This run uses the ASAP7 PDK with modified .lib files. The gates' delay, capacitance and power values were changed, so the results differ from those of the original ASAP7. The other PDK files (.lef, .gds, wire RC) are unchanged.

[config.mk]
export PLATFORM = asap7
export DESIGN_NAME = pwm_compare
export DESIGN_NICKNAME = d
export VERILOG_FILES = /design/src/rtl/pwm_compare.sv
export SDC_FILE = /design/constraint.sdc
export NUM_CORES = 1
export LEC_CHECK = 0
export ABC_AREA = 1
export ABC_CLOCK_PERIOD_IN_PS = 550
export BUFFER_PORTS_ARGS = -buffer_cell BUFx2_ASAP7_75t_R
export CAP_MARGIN = 20
export CORE_UTILIZATION = 57
export CORNER = TC
export DETAILED_ROUTE_END_ITERATION = 10
export PLACE_DENSITY = 0.81
export SYNTH_ARGS = -nofsm -noshare
export SYNTH_HDL_FRONTEND = slang
export SYNTH_SLANG_ARGS = --single-unit
export TC_NLDM_LIB_FILES = /design/modified/asap7sc7p5t_AO_RVT_TT_nldm_211120.lib /design/modified/asap7sc7p5t_INVBUF_RVT_TT_nldm_220122.lib /design/modified/asap7sc7p5t_OA_RVT_TT_nldm_211120.lib /design/modified/asap7sc7p5t_SIMPLE_RVT_TT_nldm_211120.lib /design/modified/asap7sc7p5t_SEQ_RVT_TT_nldm_220123.lib
[constraint.sdc]
# times in ps, capacitances in fF
create_clock -name clock -period 550 [get_ports clock]
set_input_delay 0 -clock clock [delete_from_list [all_inputs] [get_ports clock]]
set_output_delay 0 -clock clock [all_outputs]
set_load 1 [all_outputs]
[src/rtl/pwm_compare.sv]
// PWM comparator: compares a shared free-running counter against a duty
// threshold, with a one-deep duty holding register that is applied only at
// period boundaries, and a small IDLE/ARMED/RUN/DRAIN run-control FSM.
module pwm_compare #(
  parameter int unsigned N = 7
) (
  input  logic         clock,
  input  logic         clear,
  input  logic [0:N]   count,
  input  logic         enable,
  input  logic [0:N]   duty_in,
  input  logic         duty_valid,
  output logic         duty_ready,
  output logic         pwm,
  output logic         period_done,
  output logic [7:0]   period_cnt,
  output logic [1:0]   state
);

  typedef enum logic [1:0] {
    IDLE  = 2'b00,
    ARMED = 2'b01,
    RUN   = 2'b10,
    DRAIN = 2'b11
  } state_t;

  state_t     st;
  state_t     st_next;
  logic [0:N] prev_count;
  logic [0:N] pend_duty;
  logic [0:N] active_duty;
  logic [0:N] eff_duty;
  logic       pending;
  logic       boundary;
  logic       apply;
  logic       accept;
  logic       running;
  logic       running_next;

  // Boundary detection, duty handshake qualifiers and effective threshold
  always_comb begin
    boundary     = (count == '0) && (prev_count != '0);
    apply        = boundary && pending;
    accept       = duty_valid && !pending;
    eff_duty     = apply ? pend_duty : active_duty;
    running      = (st == RUN) || (st == DRAIN);
    running_next = (st_next == RUN) || (st_next == DRAIN);
  end

  // Run-control next state; dropping enable wins over a coincident boundary
  always_comb begin
    st_next = st;
    unique case (st)
      IDLE:    if (enable) st_next = ARMED;
      ARMED: begin
        if (!enable)       st_next = IDLE;
        else if (boundary) st_next = RUN;
      end
      RUN:     if (!enable) st_next = DRAIN;
      DRAIN: begin
        if (enable)        st_next = RUN;
        else if (boundary) st_next = IDLE;
      end
      default: st_next = IDLE;
    endcase
  end

  // State register and counter history
  always_ff @(posedge clock or posedge clear) begin
    if (clear) begin
      st         <= IDLE;
      prev_count <= '1;
    end else begin
      st         <= st_next;
      prev_count <= count;
    end
  end

  // Duty holding register: accept when empty, promote to active at a boundary
  always_ff @(posedge clock or posedge clear) begin
    if (clear) begin
      pend_duty   <= '0;
      active_duty <= '0;
      pending     <= 1'b0;
    end else if (apply) begin
      active_duty <= pend_duty;
      pending     <= 1'b0;
    end else if (accept) begin
      pend_duty   <= duty_in;
      pending     <= 1'b1;
    end
  end

  // Registered waveform and period bookkeeping
  always_ff @(posedge clock or posedge clear) begin
    if (clear) begin
      pwm         <= 1'b0;
      period_done <= 1'b0;
      period_cnt  <= '0;
    end else begin
      pwm         <= running_next && (count < eff_duty);
      period_done <= boundary && running;
      if (boundary && running) period_cnt <= period_cnt + 8'd1;
    end
  end

  assign duty_ready = ~pending;
  assign state      = st;

endmodule

[asap7_excerpts/config.mk]
# Excerpt of asap7/config.mk
# A value set with ?= is a default, which the design's own settings replace.
export DONT_USE_CELLS          = *x1p*_ASAP7* *xp*_ASAP7*
export DONT_USE_CELLS          += SDF* ICG*
export IO_PLACER_H             ?= M4
export IO_PLACER_V             ?= M5
export PLACE_DENSITY ?= 0.60
export MIN_ROUTING_LAYER       ?= M2
export MIN_CLK_ROUTING_LAYER   ?= M4
export MAX_ROUTING_LAYER       ?= M7
[asap7_excerpts/tech.lef]
# Excerpt of asap7/lef/asap7_tech_1x_201209.lef
LAYER M1
  TYPE ROUTING ;
  DIRECTION VERTICAL ;
  PITCH 0.036 ;
  WIDTH 0.018 ;
END M1
LAYER M2
  TYPE ROUTING ;
  DIRECTION HORIZONTAL ;
  WIDTH 0.018 ;
  PITCH 0.045 0.036 ;
END M2
LAYER M3
  TYPE ROUTING ;
  DIRECTION VERTICAL ;
  PITCH 0.036 ;
  WIDTH 0.018 ;
END M3
LAYER M4
  TYPE ROUTING ;
  DIRECTION HORIZONTAL ;
  PITCH 0.048 ;
  WIDTH 0.024 ;
END M4
LAYER M5
  TYPE ROUTING ;
  DIRECTION VERTICAL ;
  PITCH 0.048 ;
  WIDTH 0.024 ;
END M5
LAYER M6
  TYPE ROUTING ;
  DIRECTION HORIZONTAL ;
  PITCH 0.064 ;
  WIDTH 0.032 ;
END M6
LAYER M7
  TYPE ROUTING ;
  DIRECTION VERTICAL ;
  PITCH 0.064 ;
  WIDTH 0.032 ;
  TYPE ROUTING ;
  DIRECTION VERTICAL ;
END M7
# Excerpt of asap7/lef/asap7sc7p5t_28_R_1x_220121a.lef
SITE asap7sc7p5t
  CLASS CORE ;
  SIZE 0.054 BY 0.270 ;
END asap7sc7p5t
[asap7_excerpts/setRC.tcl]
# Excerpt of asap7/setRC.tcl
# kohm/um and fF/um, for estimates until the routed wires are extracted.
set_layer_rc -layer M2 -resistance 4.62311E-02 -capacitance 1.84542E-01
set_layer_rc -layer M3 -resistance 3.63251E-02 -capacitance 1.53955E-01
set_layer_rc -layer M4 -resistance 2.03083E-02 -capacitance 1.89434E-01
set_layer_rc -layer M5 -resistance 1.93005E-02 -capacitance 1.71593E-01
set_layer_rc -layer M6 -resistance 1.18619E-02 -capacitance 1.76146E-01
set_layer_rc -layer M7 -resistance 1.25311E-02 -capacitance 1.47030E-01
set_wire_rc -signal -resistance 3.23151E-02 -capacitance 1.73323E-01
set_wire_rc -clock -resistance 5.13971E-02 -capacitance 1.44549E-01
[asap7_excerpts/modified/cells.lib]
/* modified .lib: these are not the original PDK's values */
/* Excerpt of the modified library that the flow read. It holds, for a selection of cell families,
   the type with the most total area after synthesis. Some cells of the worst setup path after
   layout are included. Some of that path's arcs have their delay table, with only the index points
   near the path's slews and loads. Further tables are examples, with their first few index points
   only. All files have the units and conditions of the first. Everything else is left out. */
/* /design/modified/asap7sc7p5t_AO_RVT_TT_nldm_211120.lib (modified) */
library (asap7sc7p5t_AO_RVT_TT_nldm_211120) {
  delay_model : table_lookup;
  capacitive_load_unit (1,ff);
  leakage_power_unit : "1pW";
  time_unit : "1ps";
  voltage_unit : "1V";
  input_threshold_pct_fall : 50;
  input_threshold_pct_rise : 50;
  nom_voltage : 0.7;
  output_threshold_pct_fall : 50;
  output_threshold_pct_rise : 50;
  slew_lower_threshold_pct_fall : 10;
  slew_lower_threshold_pct_rise : 10;
  slew_upper_threshold_pct_fall : 90;
  slew_upper_threshold_pct_rise : 90;
  lu_table_template (delay_template_7x7_x1) {
    variable_1 : input_net_transition;
    variable_2 : total_output_net_capacitance;
  }
  cell (AO21x1_ASAP7_75t_R) {
    area : 0.08748;
    leakage_power () {
      value : 78.8665;
    }
    pin (Y) {
      direction : output;
      function : "(A1 * A2) + (B)";
      timing () {
        related_pin : "A1";
        timing_sense : positive_unate;
        timing_type : combinational;
        cell_rise (delay_template_7x7_x1) {
          index_1 ("5, 10");
          index_2 ("0.72, 1.44, 2.88");
          values ( \
            "30.9644, 37.042, 48.0855", \
            "33.0219, 39.0965, 50.1299" \
          );
        }
      }
    }
    pin (A1) {
      direction : input;
      capacitance : 0.656109;
    }
    pin (A2) {
      direction : input;
      capacitance : 0.672624;
    }
    pin (B) {
      direction : input;
      capacitance : 0.67347;
    }
  }
}
/* /design/modified/asap7sc7p5t_INVBUF_RVT_TT_nldm_220122.lib (modified) */
library (asap7sc7p5t_INVBUF_RVT_TT_nldm_211120) {
  lu_table_template (delay_template_7x7_x1) {
    variable_1 : input_net_transition;
    variable_2 : total_output_net_capacitance;
  }
  power_lut_template (power_template_7x7_x1) {
    variable_1 : input_transition_time;
    variable_2 : total_output_net_capacitance;
  }
  cell (BUFx12f_ASAP7_75t_R) {
    area : 0.26244;
    leakage_power () {
      value : 793.989;
    }
    pin (Y) {
      direction : output;
      function : "A";
      timing () {
        related_pin : "A";
        timing_sense : positive_unate;
        timing_type : combinational;
        cell_rise (delay_template_7x7_x1) {
          index_1 ("5, 10, 20");
          index_2 ("5.76, 11.52, 23.04");
          values ( \
            "22.9312, 26.8406, 33.6306", \
            "25.6111, 29.516, 36.3132", \
            "30.4929, 34.3791, 41.1812" \
          );
        }
      }
    }
    pin (A) {
      direction : input;
      capacitance : 2.34288;
    }
  }
  cell (INVx1_ASAP7_75t_R) {
    area : 0.04374;
    leakage_power () {
      value : 33.7648;
    }
    pin (Y) {
      direction : output;
      function : "!A";
      timing () {
        related_pin : "A";
        timing_sense : negative_unate;
        timing_type : combinational;
        cell_rise (delay_template_7x7_x1) {
          index_1 ("20, 40, 80");
          index_2 ("0.72, 1.44, 2.88");
          values ( \
            "15.7668, 20.7653, 28.7839", \
            "21.3383, 28.1501, 38.4011", \
            "28.674, 38.2477, 52.6874" \
          );
        }
      }
      internal_power () {
        related_pin : "A";
        rise_power (power_template_7x7_x1) {
          index_1 ("5, 10, 20");
          index_2 ("0.72, 1.44, 2.88");
          values ( \
            "0.176285, 0.180898, 0.184014", \
            "0.168544, 0.172895, 0.174228", \
            "0.165829, 0.16858, 0.174048" \
          );
        }
      }
    }
    pin (A) {
      direction : input;
      capacitance : 0.638526;
    }
  }
}
/* /design/modified/asap7sc7p5t_OA_RVT_TT_nldm_211120.lib (modified) */
library (asap7sc7p5t_OA_RVT_TT_nldm_211120) {
  lu_table_template (delay_template_7x7_x1) {
    variable_1 : input_net_transition;
    variable_2 : total_output_net_capacitance;
  }
  cell (OAI21x1_ASAP7_75t_R) {
    area : 0.11664;
    leakage_power () {
      value : 64.4391;
    }
    pin (Y) {
      direction : output;
      function : "(!A1 * !A2) + (!B)";
      timing () {
        related_pin : "A2";
        timing_sense : negative_unate;
        timing_type : combinational;
        cell_rise (delay_template_7x7_x1) {
          index_1 ("20, 40");
          index_2 ("0.72, 1.44, 2.88");
          values ( \
            "16.99, 20.6504, 27.4273", \
            "21.3251, 25.6943, 33.49" \
          );
        }
      }
    }
    pin (A1) {
      direction : input;
      capacitance : 1.346;
    }
    pin (A2) {
      direction : input;
      capacitance : 1.15252;
    }
    pin (B) {
      direction : input;
      capacitance : 1.51333;
    }
  }
}
/* /design/modified/asap7sc7p5t_SIMPLE_RVT_TT_nldm_211120.lib (modified) */
library (asap7sc7p5t_SIMPLE_RVT_TT_nldm_211120) {
  lu_table_template (delay_template_7x7_x1) {
    variable_1 : input_net_transition;
    variable_2 : total_output_net_capacitance;
  }
  power_lut_template (power_template_7x7_x1) {
    variable_1 : input_transition_time;
    variable_2 : total_output_net_capacitance;
  }
  cell (AND2x2_ASAP7_75t_R) {
    area : 0.08748;
    leakage_power () {
      value : 95.863;
    }
    pin (Y) {
      direction : output;
      function : "(A * B)";
      timing () {
        related_pin : "A";
        timing_sense : positive_unate;
        timing_type : combinational;
        cell_rise (delay_template_7x7_x1) {
          index_1 ("5, 10, 20");
          index_2 ("1.44, 2.88, 5.76");
          values ( \
            "31.0021, 36.7189, 46.6512", \
            "32.9346, 38.6342, 48.6048", \
            "36.6178, 42.3075, 52.2527" \
          );
        }
      }
    }
    pin (A) {
      direction : input;
      capacitance : 0.65249;
    }
    pin (B) {
      direction : input;
      capacitance : 0.710535;
    }
  }
  cell (NAND2x1_ASAP7_75t_R) {
    area : 0.08748;
    leakage_power () {
      value : 50.1795;
    }
    pin (Y) {
      direction : output;
      function : "(!A) + (!B)";
    }
    pin (A) {
      direction : input;
      capacitance : 1.03969;
    }
    pin (B) {
      direction : input;
      capacitance : 1.03985;
    }
  }
  cell (NAND2x2_ASAP7_75t_R) {
    area : 0.1458;
    pin (Y) {
      direction : output;
      function : "(!A) + (!B)";
      timing () {
        related_pin : "A";
        timing_sense : negative_unate;
        timing_type : combinational;
        cell_rise (delay_template_7x7_x1) {
          index_1 ("20, 40, 80");
          index_2 ("1.44, 2.88");
          values ( \
            "23.4691, 28.035", \
            "31.7856, 37.9251", \
            "43.3545, 52.022" \
          );
        }
      }
    }
    pin (A) {
      direction : input;
      capacitance : 2.01815;
    }
    pin (B) {
      direction : input;
      capacitance : 2.1415;
    }
  }
  cell (NOR2x1_ASAP7_75t_R) {
    area : 0.08748;
    leakage_power () {
      value : 66.4709;
    }
    pin (Y) {
      direction : output;
      function : "(!A * !B)";
      timing () {
        related_pin : "A";
        timing_sense : negative_unate;
        timing_type : combinational;
        cell_fall (delay_template_7x7_x1) {
          index_1 ("20, 40, 80");
          index_2 ("1.44, 2.88, 5.76");
          values ( \
            "19.7122, 25.5566, 36.7963", \
            "26.3879, 33.678, 45.3415", \
            "35.2902, 45.3581, 60.9996" \
          );
        }
      }
      timing () {
        related_pin : "B";
        timing_sense : negative_unate;
        timing_type : combinational;
        cell_rise (delay_template_7x7_x1) {
          index_1 ("40, 80");
          index_2 ("1.44, 2.88, 5.76");
          values ( \
            "24.4967, 33.4327, 47.3368", \
            "31.6296, 43.561, 62.2426" \
          );
        }
      }
      internal_power () {
        related_pin : "B";
        rise_power (power_template_7x7_x1) {
          index_1 ("5, 10, 20");
          index_2 ("0.72, 1.44, 2.88");
          values ( \
            "0.312471, 0.318595, 0.322995", \
            "0.302565, 0.311987, 0.314601", \
            "0.295762, 0.300784, 0.306362" \
          );
        }
      }
    }
    pin (A) {
      direction : input;
      capacitance : 1.00136;
    }
    pin (B) {
      direction : input;
      capacitance : 1.01718;
    }
  }
  cell (NOR3x2_ASAP7_75t_R) {
    area : 0.2916;
    pin (Y) {
      direction : output;
      function : "(!A * !B * !C)";
      timing () {
        related_pin : "B";
        timing_sense : negative_unate;
        timing_type : combinational;
        cell_rise (delay_template_7x7_x1) {
          index_1 ("40, 80");
          index_2 ("11.52, 23.04");
          values ( \
            "49.2334, 76.6398", \
            "59.7646, 89.0654" \
          );
        }
      }
    }
    pin (A) {
      direction : input;
      capacitance : 2.66285;
    }
    pin (B) {
      direction : input;
      capacitance : 2.60414;
    }
    pin (C) {
      direction : input;
      capacitance : 2.40228;
    }
  }
  cell (OR2x2_ASAP7_75t_R) {
    area : 0.08748;
    leakage_power () {
      value : 139.673;
    }
    pin (Y) {
      direction : output;
      function : "(A) + (B)";
      timing () {
        related_pin : "A";
        timing_sense : positive_unate;
        timing_type : combinational;
        cell_rise (delay_template_7x7_x1) {
          index_1 ("5, 10");
          index_2 ("1.44, 2.88");
          values ( \
            "22.615, 26.7387", \
            "24.7714, 28.9145" \
          );
        }
      }
    }
    pin (A) {
      direction : input;
      capacitance : 0.592859;
    }
    pin (B) {
      direction : input;
      capacitance : 0.609294;
    }
  }
  cell (TIEHIx1_ASAP7_75t_R) {
    area : 0.04374;
    leakage_power () {
      value : 0.552405;
    }
    pin (H) {
      direction : output;
      function : "1";
    }
  }
  cell (XOR2x2_ASAP7_75t_R) {
    area : 0.16038;
    leakage_power () {
      value : 110.076;
    }
    pin (Y) {
      direction : output;
      function : "(A * !B) + (!A * B)";
      timing () {
        related_pin : "A";
        timing_sense : positive_unate;
        timing_type : combinational;
        when : "!B";
        cell_rise (delay_template_7x7_x1) {
          index_1 ("5, 10, 20");
          index_2 ("1.44, 2.88, 5.76");
          values ( \
            "39.6434, 46.3667, 57.8894", \
            "41.7194, 48.4382, 59.9607", \
            "45.5688, 52.2562, 63.7386" \
          );
        }
      }
    }
    pin (A) {
      direction : input;
      capacitance : 0.819545;
    }
    pin (B) {
      direction : input;
      capacitance : 0.865108;
    }
  }
}
/* /design/modified/asap7sc7p5t_SEQ_RVT_TT_nldm_220123.lib (modified) */
library (asap7sc7p5t_SEQ_RVT_TT_nldm_220123) {
  lu_table_template (delay_template_7x7) {
    variable_1 : input_net_transition;
    variable_2 : total_output_net_capacitance;
  }
  power_lut_template (passive_power_template_7x1) {
    variable_1 : input_transition_time;
  }
  cell (DFFASRHQNx1_ASAP7_75t_R) {
    area : 0.37908;
    leakage_power () {
      value : 233.73;
    }
    pin (QN) {
      direction : output;
      function : "IQN";
      timing () {
        related_pin : "CLK";
        timing_sense : non_unate;
        timing_type : rising_edge;
        cell_fall (delay_template_7x7) {
          index_1 ("20, 40, 80, 160");
          index_2 ("0.72, 1.44, 2.88");
          values ( \
            "60.2545, 66.3777, 75.9215", \
            "66.1954, 72.326, 81.8726", \
            "74.8042, 80.9551, 90.5044", \
            "86.6345, 92.7388, 102.275" \
          );
        }
      }
    }
    pin (CLK) {
      direction : input;
      capacitance : 0.430496;
      internal_power () {
        when : "(!D * !RESETN * !SETN * !QN)";
        rise_power (passive_power_template_7x1) {
          index_1 ("5, 10, 20");
          values ( \
            "0.277695, 0.274672, 0.269597" \
          );
        }
      }
    }
    pin (D) {
      direction : input;
      capacitance : 0.522361;
    }
    pin (RESETN) {
      direction : input;
      capacitance : 0.688005;
    }
    pin (SETN) {
      direction : input;
      capacitance : 1.00389;
    }
    ff (IQN,IQNN) {
      clear : "!SETN";
      clocked_on : "CLK";
      next_state : "!D";
      preset : "!RESETN";
    }
  }
}
Results with the modified .lib:
## Yosys cells after proc, flatten, opt, wreduce, memory -nomap -nowiden

Index checks and enable logic that the tools add are counted.
Widths: inputs -> output; s select.

- $add $sub $neg: 1
- Multiply operators: 0
- Div/mod/pow operators: 0
- Order comparisons: 1
- Eq/ne operators: 5
- Shift operators: 0
- Mux-type cells: 10
- Bitwise operators: 2
- Reduce and logical (&&, ||, !) cells: 13

Operators by type and width:

| kind | count |
|---|---|
| $mux 2 | 6 |
| $add 8x1->8 const B | 1 |
| $eq 2x2->1 const B | 4 |
| $logic_not 8->1 | 1 |
| $lt 8x8->1 | 1 |
| $mux 8 | 1 |
| $pmux 2 s4 | 1 |
| $reduce_bool 8->1 | 1 |
| $logic_and 1x1->1 | 5 |
| $eq 2x1->1 const B | 1 |
| $logic_not 2->1 | 1 |
| $logic_or 1x1->1 | 2 |
| $mux 1 | 2 |
| $not 1->1 | 2 |
| $reduce_and 2->1 | 1 |
| $reduce_bool 2->1 | 1 |
| $logic_not 1->1 | 1 |

- Bits in registers: 37
- Latch bits: 0
- Bits in writable memories: 0
- Memory bits (read-only): 0
- Input bits: 20
- Output and inout bits: 13
- Word-level logic and storage cells: 40
- Memories: 0

## Depth between registers and ports, before layout

- Depth after elaboration: 8
- Depth in mapped cells: 14
- Mapped depth without buffers: 14

## Worst setup path before layout

No wires, ideal clock.

- Path kind: reg-to-reg
- From: register prev_count[3] in the netlist's numbering
- To: register pwm
- Setup time: 25.0 ps
- Arrival time: 382.6 ps
- Required time: 525.0 ps
- Slack: 142.4 ps
- Stages on the path, launching flop included: 15
- Path buffers: 1
- Cell sequence: DFFASRHQNx1 -> INVx1 -> NOR2x1 -> NAND2x2 -> NOR2x1 -> NOR3x2 -> BUFx12f -> NOR2x1 -> NOR3x1 -> NOR2x1 -> INVx1 -> NOR2x1 -> NAND2x1 -> NOR2x1 -> NOR2x2

- Word-level cells in the longest chain between the ends: 8

RTL lines:

| item | RTL line | source |
|---|---|---|
| start, declared | 29 | `logic [0:N] prev_count;` |
| start signal, assigned | 75 | `prev_count <= count;` |
| $reduce_bool 8->1 * | 42 | `boundary = (count == '0) && (prev_count != '0);` |
| $logic_and 1x1->1 * | 42 |  |
| branches (longest 5 deep; another with $lt 8x8->1) | -- |  |
| $logic_and 1x1->1 * | 101 | `pwm <= running_next && (count < eff_duty);` |
| end signal, assigned | 101 |  |
| end, declared | 14 | `output logic pwm,` |

Every way passes the cells marked *.
A chain may end at the register's enable or synchronous reset.

## Worst setup path after layout

Same ends and word-level chain as after synthesis.

## The excerpt's cells in the synthesized netlist

Cells by type:

| library cell | count | area of all instances (um^2) |
|---|---|---|
| DFFASRHQNx1 | 37 | 14.026 |
| NOR2x1 | 47 | 4.112 |
| INVx1 | 35 | 1.531 |
| OAI21x1 | 12 | 1.400 |
| XOR2x2 | 8 | 1.283 |
| AO21x1 | 10 | 0.875 |
| NAND2x1 | 7 | 0.612 |
| NOR3x2 | 2 | 0.583 |
| NAND2x2 | 3 | 0.437 |
| OR2x2 | 4 | 0.350 |
| AND2x2 | 3 | 0.262 |
| BUFx12f | 1 | 0.262 |
| TIEHIx1 | 1 | 0.044 |
| other types (10) | 33 | 4.184 |
| total | 203 | 29.962 |

## Cell delays on the worst setup path of the routed design

With extracted wires. A load is pins plus wire; the timer also models wire resistance, so a delay can differ from the table's value at that load.

- Path kind: reg-to-reg
- Launch clock arrival: 80.1 ps

Arc by arc:

| library cell | arc | edge in and out | input wire delay (ps) | slew at the input (ps) | load (fF) | cell delay (ps) | arrival at the output (ps) |
|---|---|---|---|---|---|---|---|
| DFFASRHQNx1 | CLK -> QN | rise -> fall | 0.0 | 45.2 | 0.78 | 67.8 | 147.9 |
| INVx1 | A -> Y | fall -> rise | 0.1 | 22.5 | 0.98 | 18.3 | 166.3 |
| NOR2x1 | A -> Y | rise -> fall | 0.0 | 20.3 | 2.04 | 22.2 | 188.5 |
| NAND2x2 | A -> Y | fall -> rise | 0.2 | 25.2 | 2.59 | 29.5 | 218.2 |
| NOR2x1 | A -> Y | rise -> fall | 0.2 | 31.6 | 3.70 | 33.3 | 251.8 |
| NOR3x2 | B -> Y | fall -> rise | 0.6 | 41.2 | 12.53 | 51.5 | 303.9 |
| INVx2 | A -> Y | rise -> fall | 1.2 | 79.6 | 4.27 | 37.4 | 342.5 |
| NOR2x1 | B -> Y | fall -> rise | 0.1 | 45.4 | 2.54 | 32.5 | 375.1 |
| NOR2x1 | B -> Y | rise -> fall | 0.2 | 41.2 | 2.18 | 27.8 | 403.0 |
| OAI21x1 | A2 -> Y | fall -> rise | 0.3 | 33.6 | 1.19 | 22.6 | 426.0 |
| NOR2x1 | A -> Y | rise -> fall | 0.1 | 27.3 | 1.75 | 23.5 | 449.6 |
| NAND2x1 | B -> Y | fall -> rise | 0.1 | 24.9 | 1.01 | 23.8 | 473.5 |
| NOR2x1 | A -> Y | rise -> fall | 0.1 | 25.4 | 2.16 | 24.5 | 498.1 |
| NOR2x2 | B -> Y | fall -> rise | 0.2 | 27.5 | 0.62 | 13.7 | 512.0 |

- Arrival time: 512.1 ps
- Required time: 610.7 ps
- Slack: 98.6 ps

Results with the modified .lib:
==> reports/metrics.csv <==
stage;metric;value;unit
finish;share of layout cells above drive strength 1;0.382;
sta;FMAX;2220;MHz
clock_tree;Num CTS Buffers;5;
finish;area of the multi-input gates;13.8;um^2
floorplanning;Die Y;9.25;um
floorplanning;num rows;26;
sta;Min Clock Period, post-route;451;ps
finish;non-filler cells in the finished layout;371;
floorplanning;die width;9.25;um
logic_synthesis;library cells used by synthesis;23;
placement;DPL Wire Length;360;um
routing;Post-route DRC;0;
routing;M3 WL;268;um
power;Max VDD drop;1.50;mV
grt;first-pass GRT wire length;829;um
grt;gr ovfl total;0;
sta;final hold viol count;0;
placement;GP Congestion;0.524;
routing;DR vias;1969;
sta;crit share post-route;0.821;
placement;port bufs;32;
worst_setup_path;CP max FO;11;
placement;DP Cell Count;321;
worst_setup_path;crit start category;register;
outcome;status;complete, no violations;
routing;Routed Antenna Nets;0;
logic_synthesis;Adder-Cell Fraction of Synth Area;0;
sta;RSZ-0062 raised after global routing;no;
grt;vias in the first global route;1971;
clock_tree;clk sinks;37;
routing;drt first-iter violations;17;
clock_tree;Hold-fix buffers, CTS;42;
hold_path;HP Class;in2async;
sta;Min Hold Slack;0.778;ps
finish;sequential cell area;14.0;um^2
clock_tree;CTS resizes;0;
power;leakage;20.7;nW
floorplanning;Core Area;50.4;um^2
sta;final setup vio count;0;
logic_synthesis;Synth Register Bits;37;
sta;relative slew slack;0.346;
routing;drt pass-1 iters;2;
floorplanning;die area;85.6;um^2
logic_synthesis;simple-gate share of the synthesized area;0.315;
sta;actual slew at the worst max-slew pin;209;ps
routing;WL M2;165;um
logic_synthesis;Mean Syn Cell Area;0.148;um^2
routing;M4 WL post-DR;33;um
clock_tree;Post-CTS Repair Setup Buffers;0;
power;PwrDens;5960;nW/um^2
finish;Final nets;339;
logic_synthesis;synthesis warning total;1;
routing;drt via density;5.31;
logic_synthesis;Post-Synthesis Cells;203;
finish;n_diodes;0;
finish;most frequent cells in the layout;BUFx2, NOR2x1, DFFASRHQNx1, TIEHIx1, INVx1;
clock_tree;Clock Tree Buf Depth;2;
clock_tree;H-Tree Depth;2;
finish;most common cell after layout, fill and taps aside;BUFx2;
finish;post-layout util;0.770;
clock_tree;Root Driver;BUFx2;
finish;FILL cells;261;
grt;largest net degree at the start of global routing;38;
clock_tree;CTS clk-pin slew, worst paths;45;ps
floorplanning;Initial Util;0.594;
worst_setup_path;Worst setup EP type;register;
logic_synthesis;sequential area share after synthesis;0.468;
worst_setup_path;crit path kind;reg2reg;
sta;final worst-path setup slack;98.6;ps
sta;Worst Skew;7.42;ps
worst_setup_path;Worst Path Required;611;ps
routing;detailed-route wire length;484;um
logic_synthesis;post-synthesis xor/xnor area fraction;0.0428;
logic_synthesis;Syn Std Cell Area;30.0;um^2
placement;pre-CTS setup slack;105;ps
job;number of max-cap violations;0;
grt;gr usage total;0.0753;
sta;Total Neg Setup Slack;0;ps
routing;WL per Instance;1.30;um
logic_synthesis;largest family of logic cells by synthesized area;simple AND/OR/NAND/NOR gates;
sta;Final Max Slew Viols;0;
clock_tree;CTS tree;done;
clock_tree;Worst-Skew Late Latency;81;ps
logic_synthesis;Compound-Gate Fraction of Synth Area;0.103;
finish;Area Overhead vs Synth;29.6;%
worst_setup_path;FF-to-FF setup slack;99;ps
floorplanning;I/O pins;33;
worst_setup_path;WP data arrival;512;ps
-- path summary, 6_finish.rpt --
check / startpoint / endpoint / cells after the start
hold reg to reg: active_duty[0]$_DFF_PP0_ / active_duty[0]$_DFF_PP0_ / 2
min in group clock: count[6] / prev_count[6]$_DFF_PP1_ / 4
setup reg to reg: prev_count[3]$_DFF_PP1_ / pwm$_DFF_PP0_ / 13
max in group asynchronous: clear / prev_count[0]$_DFF_PP1_ / 3
hold / removal: clear / period_cnt[5]$_DFFE_PP0P_ / 3
setup / recovery: prev_count[3]$_DFF_PP1_ / pwm$_DFF_PP0_ / 13
-- cell type report --
type                       instances  area share
inverter                          37      0.0436
timing repair buffer              76       0.143
sequential                        37       0.361
tie                               37      0.0417
multi-input combinational        125       0.356
clock buffer                       7      0.0158
tap                               52      0.0391
-- cell families after synthesis --
family	Yosys count
simple gates	87
compound gates	30
xor+xnor	8
flops	37
other cells	1
buf+inv	40
-- synth_stat cells (all sizes together) --
master | instances | area, um^2
NOR2 | 54 | 5.13
DFFASRHQN | 37 | 14.0
INV | 37 | 1.68
NOR3 | 13 | 2.35
OAI21 | 12 | 1.40
AO21 | 11 | 0.977
NAND2 | 10 | 1.05
XOR2 | 8 | 1.28
OA21 | 7 | 0.714
OR2 | 4 | 0.350
AND2 | 3 | 0.262
BUF | 3 | 0.408
AND3 | 1 | 0.0875
AND4 | 1 | 0.102
OR3 | 1 | 0.102
TIEHI | 1 | 0.0437
-- registers in the layout, indices dropped and copies added, names as in the netlist --
| signal | cells |
|---|---|
| active_duty | 8 |
| pending | 1 |
| period_cnt | 8 |
| period_done | 1 |
| state | 2 |
| prev_count | 8 |
| pend_duty | 8 |
| pwm | 1 |
-- worst max-delay path: stages, from the launching register on --
cell and delay [ps]:
DFFASRHQNx1 68, INVx1 18, NOR2x1 22, NAND2x2 30
NOR2x1 33, NOR3x2 51, INVx2 37, NOR2x1 33
NOR2x1 28, OAI21x1 23, NOR2x1 23, NAND2x1 24
NOR2x1 25, NOR2x2 14
-- layer usage --
layer | vias to the layer above | part of all wire | global-route usage
M1 | 806 | - | -
M2 | 1077 | 0.34 | 0.141
M3 | 70 | 0.55 | 0.168
M4 | 16 | 0.068 | 0.0316
M5 | 0 | 0.035 | 0.0242
M6 | 0 | 0 | 0
M7 | - | 0 | 0
-- stage by stage --
| step | total power, mW | cell area (um^2) |
|---|---|---|
| after detailed placement | 0.180 | 35.1 |
| after global routing | 0.239 | 38.8 |
| after floorplan | 0.166 | 31.5 |
| final | 0.232 | 38.8 |
| after CTS | 0.232 | 38.8 |
| after global placement | 0.179 | 35.1 |
-- power breakdown --
group / switching, mW / internal (mW)
clock network: 0.0229 / 0.0247
logic: 0.0347 / 0.0457
registers: 0.0130 / 0.0905
(Power assumes the default switching activity.)
